## src/rtl/processor_debug_responder.sv

```systemverilog
// processor_debug_responder
//   Core-side end of the debug command link. Takes one command at a time from
//   the UART debugger. It halts, resumes or single-steps the core, and it reads
//   or writes core registers through the register-access port. Each accepted
//   command returns exactly one VALID pulse carrying ERROR/DATA.
//
//   Build option: MIST1032ISA_DEBUG_SINGLESTEP_EN
//     defined   - SINGLESTEP issues a step pulse and waits for STEP_DONE
//     undefined - SINGLESTEP answers ERROR, oCORE_STEP_REQ is tied low and
//                 the STEP_WAIT state does not exist
//
//   Handshake: the debugger raises iDEBUG_CMD_REQ with COMMAND/TARGET/DATA.
//   These are captured on the first rising edge where oDEBUG_CMD_BUSY is low.
//   BUSY stays high from the next cycle up to and including the VALID cycle.
//   A REQ seen while BUSY is high is discarded, never queued. The core-side
//   oREG_REQ is a level held with ADDR/RW/WDATA stable until iREG_ACK is
//   sampled high.
//
//   oDEBUG_STATE mirrors the FSM encoding for observation only.

module processor_debug_responder #(
   parameter int P_TO_W = 10
) (
   input  logic        iCLOCK,
   input  logic        inRESET,
   // debugger command side
   input  logic        iDEBUG_CMD_REQ,
   output logic        oDEBUG_CMD_BUSY,
   input  logic [3:0]  iDEBUG_CMD_COMMAND,
   input  logic [7:0]  iDEBUG_CMD_TARGET,
   input  logic [31:0] iDEBUG_CMD_DATA,
   output logic        oDEBUG_CMD_VALID,
   output logic        oDEBUG_CMD_ERROR,
   output logic [31:0] oDEBUG_CMD_DATA,
   // core run control
   output logic        oCORE_STOP_REQ,
   input  logic        iCORE_STOP_ACK,
   output logic        oCORE_STEP_REQ,
   input  logic        iCORE_STEP_DONE,
   output logic        oCORE_IRQ_UNMASK,
   output logic        oCORE_HALTED,
   // register access port
   output logic        oREG_REQ,
   output logic        oREG_RW,
   output logic [7:0]  oREG_ADDR,
   output logic [31:0] oREG_WDATA,
   input  logic        iREG_ACK,
   input  logic [31:0] iREG_RDATA,
   // FSM observation
   output logic [2:0]  oDEBUG_STATE
);

   localparam logic [3:0] CMD_READ_REG   = 4'h0;
   localparam logic [3:0] CMD_WRITE_REG  = 4'h1;
   localparam logic [3:0] CMD_GO         = 4'h8;
   localparam logic [3:0] CMD_INTGO      = 4'h9;
   localparam logic [3:0] CMD_SINGLESTEP = 4'hA;
   localparam logic [3:0] CMD_STOP       = 4'hF;

   // Register 64 is the CPU ID register and is read-only.
   localparam logic [7:0] REG_CPUIDR     = 8'd64;

   // All-ones timer value: the wait has lasted 2**P_TO_W-1 cycles.
   localparam logic [P_TO_W-1:0] TO_MAX  = '1;

   typedef enum logic [2:0] {
      ST_IDLE      = 3'd0,
      ST_DISPATCH  = 3'd1,
      ST_STOP_WAIT = 3'd2,
`ifdef MIST1032ISA_DEBUG_SINGLESTEP_EN
      ST_STEP_WAIT = 3'd3,
`endif
      ST_REG_WAIT  = 3'd4,
      ST_RESP      = 3'd5
   } state_t;

   state_t              state;
   logic                busy_q;
   logic                valid_q;
   logic                err_q;
   logic [31:0]         rdata_q;
   logic                stop_req_q;
   logic                irq_unmask_q;
   logic                halted_q;
   logic                reg_req_q;
   logic                reg_rw_q;
   logic [3:0]          cmd_q;
   logic [7:0]          target_q;
   logic [31:0]         wdata_q;
   logic [P_TO_W-1:0]   timer_q;

`ifdef MIST1032ISA_DEBUG_SINGLESTEP_EN
   logic                step_req_q;
`else
   // Step handshake input has no consumer when single-step is compiled out.
   logic                unused_step_done;
   assign unused_step_done = iCORE_STEP_DONE;
`endif

   // Register file map: GPRs 0-31, system registers 64-78, debug registers 128-132.
   function automatic logic target_ok(input logic [7:0] t);
      return (t <= 8'd31) ||
             ((t >= 8'd64)  && (t <= 8'd78)) ||
             ((t >= 8'd128) && (t <= 8'd132));
   endfunction

   // Command FSM. All outputs are registered here. VALID, IRQ_UNMASK and
   // STEP_REQ default low each cycle, so setting them once gives a one-cycle pulse.
   always_ff @(posedge iCLOCK or negedge inRESET) begin
      if (!inRESET) begin
         state        <= ST_IDLE;
         busy_q       <= 1'b0;
         valid_q      <= 1'b0;
         err_q        <= 1'b0;
         rdata_q      <= '0;
         stop_req_q   <= 1'b0;
         irq_unmask_q <= 1'b0;
         halted_q     <= 1'b0;
         reg_req_q    <= 1'b0;
         reg_rw_q     <= 1'b0;
         cmd_q        <= '0;
         target_q     <= '0;
         wdata_q      <= '0;
         timer_q      <= '0;
`ifdef MIST1032ISA_DEBUG_SINGLESTEP_EN
         step_req_q   <= 1'b0;
`endif
      end else begin
         valid_q      <= 1'b0;
         irq_unmask_q <= 1'b0;
`ifdef MIST1032ISA_DEBUG_SINGLESTEP_EN
         step_req_q   <= 1'b0;
`endif
         case (state)
            ST_IDLE: begin
               if (iDEBUG_CMD_REQ && !busy_q) begin
                  cmd_q    <= iDEBUG_CMD_COMMAND;
                  target_q <= iDEBUG_CMD_TARGET;
                  wdata_q  <= iDEBUG_CMD_DATA;
                  busy_q   <= 1'b1;
                  state    <= ST_DISPATCH;
               end
            end

            ST_DISPATCH: begin
               // Every wait state starts counting from zero.
               timer_q <= '0;
               case (cmd_q)
                  CMD_READ_REG, CMD_WRITE_REG: begin
                     if (!halted_q || !target_ok(target_q) ||
                         ((cmd_q == CMD_WRITE_REG) && (target_q == REG_CPUIDR))) begin
                        err_q   <= 1'b1;
                        valid_q <= 1'b1;
                        state   <= ST_RESP;
                     end else begin
                        reg_req_q <= 1'b1;
                        reg_rw_q  <= (cmd_q == CMD_WRITE_REG);
                        state     <= ST_REG_WAIT;
                     end
                  end
                  CMD_GO, CMD_INTGO: begin
                     // Resume is unconditional; it is harmless while already running.
                     stop_req_q   <= 1'b0;
                     halted_q     <= 1'b0;
                     irq_unmask_q <= (cmd_q == CMD_INTGO);
                     valid_q      <= 1'b1;
                     state        <= ST_RESP;
                  end
                  CMD_SINGLESTEP: begin
`ifdef MIST1032ISA_DEBUG_SINGLESTEP_EN
                     if (!halted_q) begin
                        err_q   <= 1'b1;
                        valid_q <= 1'b1;
                        state   <= ST_RESP;
                     end else begin
                        step_req_q <= 1'b1;
                        state      <= ST_STEP_WAIT;
                     end
`else
                     err_q   <= 1'b1;
                     valid_q <= 1'b1;
                     state   <= ST_RESP;
`endif
                  end
                  CMD_STOP: begin
                     if (halted_q) begin
                        valid_q <= 1'b1;
                        state   <= ST_RESP;
                     end else begin
                        stop_req_q <= 1'b1;
                        state      <= ST_STOP_WAIT;
                     end
                  end
                  default: begin
                     err_q   <= 1'b1;
                     valid_q <= 1'b1;
                     state   <= ST_RESP;
                  end
               endcase
            end

            ST_STOP_WAIT: begin
               // Acknowledge is checked first so it wins over a same-cycle timeout.
               if (iCORE_STOP_ACK) begin
                  halted_q <= 1'b1;
                  valid_q  <= 1'b1;
                  state    <= ST_RESP;
               end else if (timer_q == TO_MAX) begin
                  // The core never drained: withdraw the request and leave it running.
                  stop_req_q <= 1'b0;
                  err_q      <= 1'b1;
                  valid_q    <= 1'b1;
                  state      <= ST_RESP;
               end else begin
                  timer_q <= timer_q + 1'b1;
               end
            end

`ifdef MIST1032ISA_DEBUG_SINGLESTEP_EN
            ST_STEP_WAIT: begin
               // The core stays halted after the step retires.
               if (iCORE_STEP_DONE) begin
                  valid_q <= 1'b1;
                  state   <= ST_RESP;
               end else if (timer_q == TO_MAX) begin
                  err_q   <= 1'b1;
                  valid_q <= 1'b1;
                  state   <= ST_RESP;
               end else begin
                  timer_q <= timer_q + 1'b1;
               end
            end
`endif

            ST_REG_WAIT: begin
               if (iREG_ACK) begin
                  reg_req_q <= 1'b0;
                  rdata_q   <= reg_rw_q ? 32'd0 : iREG_RDATA;
                  valid_q   <= 1'b1;
                  state     <= ST_RESP;
               end else if (timer_q == TO_MAX) begin
                  reg_req_q <= 1'b0;
                  err_q     <= 1'b1;
                  valid_q   <= 1'b1;
                  state     <= ST_RESP;
               end else begin
                  timer_q <= timer_q + 1'b1;
               end
            end

            ST_RESP: begin
               // ERROR/DATA return to zero together with VALID.
               busy_q  <= 1'b0;
               err_q   <= 1'b0;
               rdata_q <= '0;
               state   <= ST_IDLE;
            end

            default: begin
               busy_q <= 1'b0;
               state  <= ST_IDLE;
            end
         endcase
      end
   end

   assign oDEBUG_CMD_BUSY  = busy_q;
   assign oDEBUG_CMD_VALID = valid_q;
   assign oDEBUG_CMD_ERROR = err_q;
   assign oDEBUG_CMD_DATA  = rdata_q;
   assign oCORE_STOP_REQ   = stop_req_q;
   assign oCORE_IRQ_UNMASK = irq_unmask_q;
   assign oCORE_HALTED     = halted_q;
   assign oREG_REQ         = reg_req_q;
   assign oREG_RW          = reg_rw_q;
   assign oREG_ADDR        = target_q;
   assign oREG_WDATA       = wdata_q;
   assign oDEBUG_STATE     = state;

`ifdef MIST1032ISA_DEBUG_SINGLESTEP_EN
   assign oCORE_STEP_REQ   = step_req_q;
`else
   assign oCORE_STEP_REQ   = 1'b0;
`endif

endmodule
```

## config.mk

```make
export PLATFORM = asap7
export DESIGN_NAME = processor_debug_responder
export DESIGN_NICKNAME = d
export VERILOG_FILES = /design/src/rtl/processor_debug_responder.sv
export SDC_FILE = /design/constraint.sdc
export NUM_CORES = 1
export LEC_CHECK = 0
export BUFFER_PORTS_ARGS = -buffer_cell BUFx4_ASAP7_75t_R
export CAP_MARGIN = 40
export CORE_MARGIN = 1
export CORE_UTILIZATION = 40
export CORNER = BC
export CTS_CLUSTER_DIAMETER = 40
export CTS_CLUSTER_SIZE = 30
export DETAILED_ROUTE_END_ITERATION = 8
export PLACE_DENSITY = 0.66
export SYNTH_ARGS = -nofsm -noshare
export SYNTH_HDL_FRONTEND = slang
export SYNTH_SLANG_ARGS = --single-unit
```

## constraint.sdc

```tcl
# times in ps, capacitances in fF
create_clock -name iCLOCK -period 265 [get_ports iCLOCK]
set_input_delay 53 -clock iCLOCK [delete_from_list [all_inputs] [get_ports iCLOCK]]
set_output_delay 53 -clock iCLOCK [all_outputs]
set_load 5 [all_outputs]
```

==> flow_summary_export.csv, run 1 <==
group,metric,value,unit
routing,wl_per_cell,1.80,um
logic_synthesis,async_flop_share,100,%
logic_synthesis,synthFlopType,"DFFASRHQNx1",
die,die_w,14.9,um
routing,antenna_left,0,
worst_setup_path,critPathMaxFanout,10,
pwr,p_leak,40.7,nW
pwr,powerDensity,33300,nW/um^2
logic_synthesis,synth.most_common_cell,"DFFASRHQNx1",
sta,tightest_slew,171,ps
die,dieArea,221,sq um
die,coreArea,162,sq um
logic_synthesis,ys_seq_area_share,55.5,%
sta,skew,3.94,ps
routing,firstDrtPassIters,3,
routing,vias,4899,
clocking,cts-resized-gates,0,
pwr,peakVddDrop,6.78,mV
clocking,cts-htree-levels,3,
sta,rsz0062_at_grt,"no",
clocking,clock_latency,49,ps
logic_synthesis,yosysWarnings,1,
die,num_rows,47,
sta,post-route-min-period,228,ps
layout,fill_cells,862,
logic_synthesis,synth.top_cell.area_share,55.5,%
logic_synthesis,synthCells,441,
layout,syn_to_final_growth,36.3,%
global_route,grt_usage,8.02,%
sta,holdWs,6.30,ps
routing,drtIter0Drc,118,
global_route,grt_pass1_vias,4661,
sta,report.final.hold_viol_count,0,
routing,totalWireLength,1.43,mm
worst_setup_path,cp.arrival,175,ps
sta,final_max_slew_viol_count,0,
worst_setup_path,worst_setup_path_end_kind,"output port",
hold_path,min_path_type,"in2async",
routing,via_per_inst,6.18,
clocking,cts_setup_buffers,0,
sta,finalSetupViolCount,0,
global_route,grt_max_degree,59,
die,die_h,14.9,um
worst_setup_path,criticalPathCategory,"reg2out",
sta,final.setup.tns,0,ps
logic_synthesis,syn_area,66.2,sq um
sta,maxSlewHeadroom,46.6,%
logic_synthesis,syn_avg_cell_area,0.150,sq um
die,start_util,40.8,%
sta,fmax,4390,MHz
sta,post-route-period-util,86.0,%
routing,drc,0,
logic_synthesis,synth_seq_cells,97,
clocking,cts_buffer_depth,2,
worst_setup_path,critPathLaunchType,"flip-flop",
placement,port_buffers,163,
logic_synthesis,synth_area_leaders,"DFFASRHQNx1 56%, AO21x1 7.3%, AO22x1 6.5%",
layout,seq_area,36.8,sq um
run_status,status,"completed",
clocking,cts_made_buffers,9,
flow_run,maxCapViolations,0,
placement,hpwlAfterDp,1.11,mm
global_route,overflow,0,
layout,nets,776,
layout,multi_input_area,23.3,sq um
worst_setup_path,required,212,ps
clocking,postCtsHoldBufs,0,
clocking,cts_root_buffer,"BUFx4",
die,io_pins,166,
clocking,clk_pin_slew_worst_paths,22,ps
clocking,clkSinkCount,97,
layout,n_antenna_cell,0,
global_route,grt_pass1_wl,2.31,mm
logic_synthesis,yosys.area.top_type,"DFFASRHQNx1",
logic_synthesis,yosys.cell_types.count,37,
placement,place_congestion,0.586,
layout,final_layout_size_suffix_gt1_share,30.3,%
clocking,cts_tree,"done",
logic_synthesis,synth_commonest_cells,"97 x DFFASRHQNx1, 92 x INVx1, 55 x AO21x1",
final cells by class:
class	count	share of cell area (%)
sequential	97	40.7
multi-input combinational	224	25.8
timing repair buffer	169	19.1
tie	98	4.75
inverter	95	4.68
tap	94	3.04
clock buffer	11	1.36
clock inverter	5	0.501
cell usage in the layout (no fill, tap or decap), types with 2 or more instances in the layout:
| cell type | synthesis | layout |
|---|---|---|
| NAND3x1 | 3 | 3 |
| AO22x1 | 33 | 33 |
| OR2x2 | 5 | 5 |
| OAI21x1 | 8 | 8 |
| INVx5 | 0 | 3 |
| INVx3 | 2 | 4 |
| DFFASRHQNx1 | 97 | 97 |
| AO211x2 | 2 | 2 |
| AO32x1 | 5 | 5 |
| TIEHIx1 | 1 | 97 |
| AND4x1 | 6 | 6 |
| INVx1 | 92 | 92 |
| OR3x1 | 12 | 12 |
| BUFx6f | 2 | 2 |
| AND2x2 | 8 | 8 |
| NAND2x1 | 8 | 8 |
| AO21x1 | 55 | 55 |
| BUFx4 | 0 | 172 |
| AOI22x1 | 3 | 3 |
| AOI211x1 | 2 | 2 |
| AOI21x1 | 5 | 5 |
| OR4x1 | 3 | 3 |
| AND3x1 | 7 | 7 |
| OA21x2 | 5 | 5 |
| BUFx3 | 4 | 4 |
| NOR2x1 | 44 | 44 |
metrics by stage:
stage	std cells	area (sq um)	power [mW]	util, %	setup WS (ps)
floorplan	537	70.4	2.17	-	73.2
global placement	777	88.6	2.70	54.5	50.2
detailed placement	777	88.6	2.71	54.5	48.8
CTS	793	90.3	3.03	55.6	35.6
global route	793	90.3	3.11	55.6	30.6
finish	793	90.3	3.01	55.6	37.0
layer usage:
layer	vias to the layer above	track usage, %	routed length (um)
M6	0	0	0
M4	95	2.63	132
M2	2649	18.3	544
M7	-	0	0
M5	2	4.05	93
M1	1843	-	-
M3	310	14.7	655
worst max-delay path, cell delays in order (launching register included):
cell and delay (ps):
DFFASRHQNx1 72, INVx2 25, BUFx4 28
where the power goes:
part	internal, mW	switching, mW
logic	0.756	0.897
registers	0.857	0.182
clock network	0.125	0.191
registers in the layout (all words and copies together) (netlist names), 3 cells and up:
signal	count
oDEBUG_STATE	3
oREG_WDATA	32
oDEBUG_CMD_DATA	32
oREG_ADDR	8
timer_q	10
cmd_q	4
kinds of logic (layout without fill, tap and decap cells):
group / Yosys count / after routing / share of synthesized area, %
adder cells (fa/ha/maj): 1 / 1 / 0.198
AO/OA/AOI/OAI: 122 / 122 / 20.5
flip-flops: 97 / 97 / 55.5
AND/OR/NAND/NOR: 101 / 101 / 14.4
buffers and inverters: 118 / 280 / 9.22
other: 2 / 98 / 0.132
final timing paths:
path / start / endpoint / slack (ps) / cells past startpoint
max: oDEBUG_STATE[1] / oDEBUG_STATE[1] / 37 / 2
min: inRESET / oREG_WDATA[8] / 6 / 1
max reg2reg: oDEBUG_STATE[0] / timer_q[2] / 42 / 5
min reg2reg: timer_q[9] / timer_q[9] / 41 / 1
max in group asynchronous: inRESET / timer_q[4] / 150 / 2
min in group iCLOCK: iREG_RDATA[15] / oDEBUG_CMD_DATA[15] / 19 / 2
Power figures use the tool's default switching activity.
==> run 2, diff against run 1 <==
clock period = 245 ps   (was 265 ps; I/O delays follow)
==> run 2 against run 1 <==
Final cell count grew 0.38%. Total power grew 9.5%. Hold slack worse by 0.50 ps. Clock power rose by 19%. Clock skew rose by 0.084 ps. Routed wire length is 2.0% higher. Die area unchanged. Worst setup slack got worse by 4.2 ps. Sequential share of layout area down 0.33 points. Non-clock buffer count is 3 higher. Combinational power grew 9%. Critical endpoint is now timer_q[2]. Largest power group unchanged.
==> flow_summary_export.csv, run 2 (synthesis gave the netlist of run 1 again) <==
group,metric,value,unit
run_status,status,"completed",
layout,final_util,56.0,%
die,coreArea,162,sq um
layout,layout_common_cells,"172 x BUFx4, 97 x DFFASRHQNx1, 97 x TIEHIx1, 92 x INVx1, 55 x AO21x1",
clocking,postCtsHoldBufs,0,
worst_setup_path,reg2reg_slack,33,ps
die,dieArea,221,sq um
sta,tightest_slew,152,ps
layout,final_layout_size_suffix_gt1_share,30.6,%
routing,via_per_inst,6.16,
placement,dp_cells,780,
layout,nets,779,
hold_path,min_path_type,"in2async",
clocking,cts_root_buffer,"BUFx4",
routing,vias,4907,
clocking,clk_pin_slew_worst_paths,23,ps
clocking,cts_buffer_depth,2,
worst_setup_path,reg2reg_from,"oDEBUG_STATE[2]",
sta,skew,4.03,ps
worst_setup_path,worst_setup_path_end_kind,"flip-flop",
clocking,cts_made_buffers,9,
pwr,totalPowerFinal,3.29,mW
clocking,cts_tree,"done",
sta,post-route-min-period,212,ps
die,num_rows,47,
routing,antenna_left,0,
worst_setup_path,cp.arrival,248,ps
placement,port_buffers,163,
routing,firstDrtPassIters,3,
clocking,cts-htree-levels,3,
sta,finalSetupViolCount,0,
sta,maxSlewHeadroom,52.6,%
worst_setup_path,critPathMaxFanout,11,
die,start_util,40.8,%
sta,final.setup.tns,0,ps
pwr,peakVddDrop,6.73,mV
routing,wl_m3,670,um
routing,drc,0,
layout,syn_to_final_growth,37.4,%
pwr,p_leak,41.4,nW
layout,layoutNonFillerInstCount,796,
die,io_pins,166,
clocking,cts_setup_buffers,0,
global_route,grt_max_degree,60,
worst_setup_path,criticalPathCategory,"reg2reg",
global_route,grt_usage,8.24,%
routing,totalWireLength,1.46,mm
routing,wl_per_cell,1.83,um
global_route,overflow,0,
sta,post-route-period-util,86.6,%
worst_setup_path,required,281,ps
placement,place_congestion,0.580,
routing,wl_m4,154,um
placement,place_ws,40.1,ps
routing,m2_length,544,um
clocking,clock_latency,50,ps
clocking,cts-resized-gates,0,
global_route,grt_pass1_vias,4597,
layout,fill_cells,872,
sta,finalWorstSetupSlack,32.7,ps
layout,n_antenna_cell,0,
sta,final_max_slew_viol_count,0,
global_route,grt_pass1_wl,2.36,mm
flow_run,maxCapViolations,0,
worst_setup_path,reg2reg_depth,5,
routing,drtIter0Drc,128,
worst_setup_path,critPathLaunchType,"flip-flop",
sta,fmax,4710,MHz
pwr,powerDensity,36200,nW/um^2
clocking,clkSinkCount,97,
die,die_h,14.9,um
placement,hpwlAfterDp,1.12,mm
layout,final_common_cell,"BUFx4",
worst_setup_path,rr_endpoint,"timer_q[2]",
sta,rsz0062_at_grt,"no",
die,die_w,14.9,um
sta,report.final.hold_viol_count,0,
-- run 2: layout make-up --
type / instances / area (sq um) / area share [%]
clock inverter: 4 / 0.598 / 0.657
clock buffer: 12 / 1.50 / 1.65
sequential: 97 / 36.8 / 40.4
tie: 98 / 4.29 / 4.71
multi-input combinational: 224 / 23.3 / 25.6
timing repair buffer: 172 / 17.6 / 19.3
inverter: 95 / 4.23 / 4.65
tap: 94 / 2.74 / 3.01
-- run 2: routing by layer --
layer  vias up  GRT usage [%]  part of all wire [%]
M3         333           15.1                    46
M4          96           3.31                    11
M1        1849              -                     -
M7           -              0                     0
M2        2627           18.4                    37
M6           0              0                     0
M5           2           3.98                   5.9
-- run 2: where the power goes --
part | total, mW | switching, mW | internal, mW
Sequential | 1.12 | 0.189 | 0.926
Combinational | 1.80 | 0.978 | 0.824
Clock | 0.376 | 0.211 | 0.165
Total | 3.29 | 1.38 | 1.92
-- run 2: through the flow --
stage | area, sq um | hold slack (ps)
2_1_floorplan | 70.4 | 32.1
4_1_cts | 91.0 | 11.7
3_3_place_gp | 88.9 | 39.8
6_report | 91.0 | 5.80
5_1_grt | 91.0 | 6.01
3_5_place_dp | 88.9 | 40.4
-- run 2: worst max path at each step --
stage / startpoint / endpoint / slack, ps / cells after the start
after global routing: oDEBUG_STATE[2] / timer_q[3] / 28 / 5
after floorplan: oCORE_HALTED / oDEBUG_CMD_ERROR / 53 / 5
after CTS: oDEBUG_STATE[2] / oDEBUG_STATE[2] / 35 / 2
final: oDEBUG_STATE[2] / timer_q[2] / 33 / 5
after global placement: oDEBUG_STATE[2] / timer_q[2] / 40 / 5
after detailed placement: oDEBUG_STATE[2] / timer_q[3] / 40 / 5
-- run 2: critical path, cell delays in order (launching register included) --
cell	delay [ps]
DFFASRHQNx1	64
AND2x2	30
AND3x1	19
OAI21x1	34
AND2x2	28
AO32x1	20
==> run 3, diff against run 2 <==
CORE_ASPECT_RATIO = 1.5   (was unset)
==> run 3 against run 2 <==
Global-route usage fell by 0.21 points. Sequential share of layout area fell by 0.35 points. Hold slack better by 0.89 ps. Register-to-register slack hardly changed. Final area grew 0.87%. Sequential cell count is the same. Sequential power barely moved. Combinational power about the same. Critical endpoint is now oDEBUG_STATE[1].
==> flow_summary_export.csv, run 3 (synthesis gave the netlist of run 1 again) <==
group,metric,value,unit
worst_setup_path,max_stage_delay,72,ps
worst_setup_path,critPathMaxFanout,10,
sta,post-route-period-util,91.8,%
clocking,cts-resized-gates,0,
worst_setup_path,cp.arrival,176,ps
sta,rsz0062_at_grt,"no",
routing,firstDrtPassIters,4,
routing,wl_per_cell,1.76,um
layout,layout_common_cells,"172 x BUFx4, 97 x DFFASRHQNx1, 97 x TIEHIx1, 92 x INVx1, 55 x AO21x1",
sta,maxSlewHeadroom,59.0,%
global_route,grt_max_degree,63,
clocking,cts_made_buffers,9,
pwr,internal-power,1.89,mW
die,start_util,40.4,%
routing,wl_m3,717,um
pwr,clkPwrFrac,11.1,%
run_status,status,"completed",
layout,final_layout_size_suffix_gt1_share,30.7,%
worst_setup_path,worst_setup_path_end_kind,"output port",
global_route,grt_pass1_vias,4771,
die,die_h,17.8,um
sta,report.final.hold_viol_count,0,
pwr,peakVddDrop,11.5,mV
routing,antenna_left,0,
clocking,clkSinkCount,97,
worst_setup_path,criticalPathCategory,"reg2out",
global_route,overflow,0,
pwr,switching_share,42.4,%
layout,n_antenna_cell,0,
worst_setup_path,cp-startpoint,"oDEBUG_STATE[1]",
pwr,p_seq_share,34.0,%
pwr,p_leak,41.3,nW
routing,m2_length,481,um
layout,nets,780,
clocking,cts_root_buffer,"BUFx4",
worst_setup_path,critPathLaunchType,"flip-flop",
layout,final_common_cell,"BUFx4",
layout,design_area,91.8,sq um
clocking,cts_setup_buffers,0,
clocking,cts_buffer_depth,2,
sta,fmax,4440,MHz
global_route,grt_usage,8.03,%
clocking,postCtsHoldBufs,0,
pwr,p_sw,1.40,mW
worst_setup_path,worst_path_max_delay_cell,"DFFASRHQNx1",
worst_setup_path,required,196,ps
sta,post-route-min-period,225,ps
worst_setup_path,reg2reg_from,"oDEBUG_STATE[1]",
routing,wl_m4,139,um
pwr,powerDensity,35800,nW/um^2
routing,vias,4900,
hold_path,min_path_type,"in2async",
clocking,clk_pin_slew_worst_paths,24,ps
clocking,cts-htree-levels,3,
clocking,clock_latency,51,ps
global_route,grt_pass1_wl,2.32,mm
sta,holdWs,6.70,ps
die,dieArea,222,sq um
flow_run,maxCapViolations,0,
clocking,cts_tree,"done",
die,io_pins,166,
routing,totalWireLength,1.44,mm
sta,final_max_slew_viol_count,0,
sta,tightest_slew,131,ps
worst_setup_path,crit_chain,"INVx2 -> BUFx4",
layout,syn_to_final_growth,38.6,%
placement,place_congestion,0.550,
sta,skew,4.41,ps
sta,finalSetupViolCount,0,
routing,via_per_inst,5.98,
die,coreArea,164,sq um
sta,final.setup.tns,0,ps
placement,hpwlAfterDp,1.14,mm
placement,port_buffers,163,
routing,drc,0,
routing,drtIter0Drc,84,
pwr,combPwrFrac,54.9,%
placement,placed_area,89.6,sq um
die,die_w,12.5,um
die,num_rows,58,
==> run 3: cell count changes in the layout (fill, tap and decap cells not counted), sizes merged <==
cell     previous run  this run
BUF               184       183
INV                98        99
CKINVDC             1         2
==> run 3: routing by layer <==
metal  global-route usage (%)  share of wire [%]  vias up
M1                          -                  -     1851
M2                       16.0                 33     2640
M3                       16.5                 50      303
M4                       3.11                9.6      104
M5                       3.92                7.3        2
M6                          0                  0        0
M7                          0                  0        -
==> run 3: layout make-up <==
class | count | area, sq um
fillers | 876 | 72.3
flip-flops and latches | 97 | 36.8
multi-input cells | 224 | 23.3
repair buffers | 173 | 17.6
tie cells | 98 | 4.29
inverters | 95 | 4.23
well taps | 116 | 3.38
clock buffers | 10 | 1.15
clock inverters | 6 | 1.06
==> run 3: power by group through the flow <==
stage	combinational, mW	sequential, mW	clock [mW]
2_1_floorplan	1.25	1.10	0
3_3_place_gp	1.80	1.13	0
3_5_place_dp	1.81	1.14	0
4_1_cts	1.82	1.12	0.372
5_1_grt	1.87	1.14	0.388
6_report	1.80	1.12	0.366
==> run 3: worst max-delay path, delay by kind of cell, from the launching register on <==
| kind | cells | cell delay, ps |
|---|---|---|
| buf+inv | 2 | 53 |
| flops | 1 | 72 |
==> run 3: final timing paths <==
path	depth (start not counted)	endpoint	slack [ps]
setup / recovery	2	oDEBUG_STATE[1]	20
hold / removal	1	oDEBUG_CMD_DATA[24]	7
setup reg to reg	5	timer_q[3]	32
hold reg to reg	1	timer_q[9]	41
max in group asynchronous	2	oREG_ADDR[0]	149
min in group iCLOCK	2	oDEBUG_CMD_DATA[24]	12
==> run 3: metrics by stage <==
step | power [mW] | setup WS (ps) | utilization (%) | instances
2_1_floorplan | 2.35 | 53.2 | - | 537
3_3_place_gp | 2.93 | 40.5 | 54.6 | 803
3_5_place_dp | 2.95 | 39.1 | 54.6 | 803
4_1_cts | 3.31 | 21.2 | 55.9 | 819
5_1_grt | 3.40 | 14.5 | 55.9 | 819
6_report | 3.29 | 20.0 | 55.9 | 819
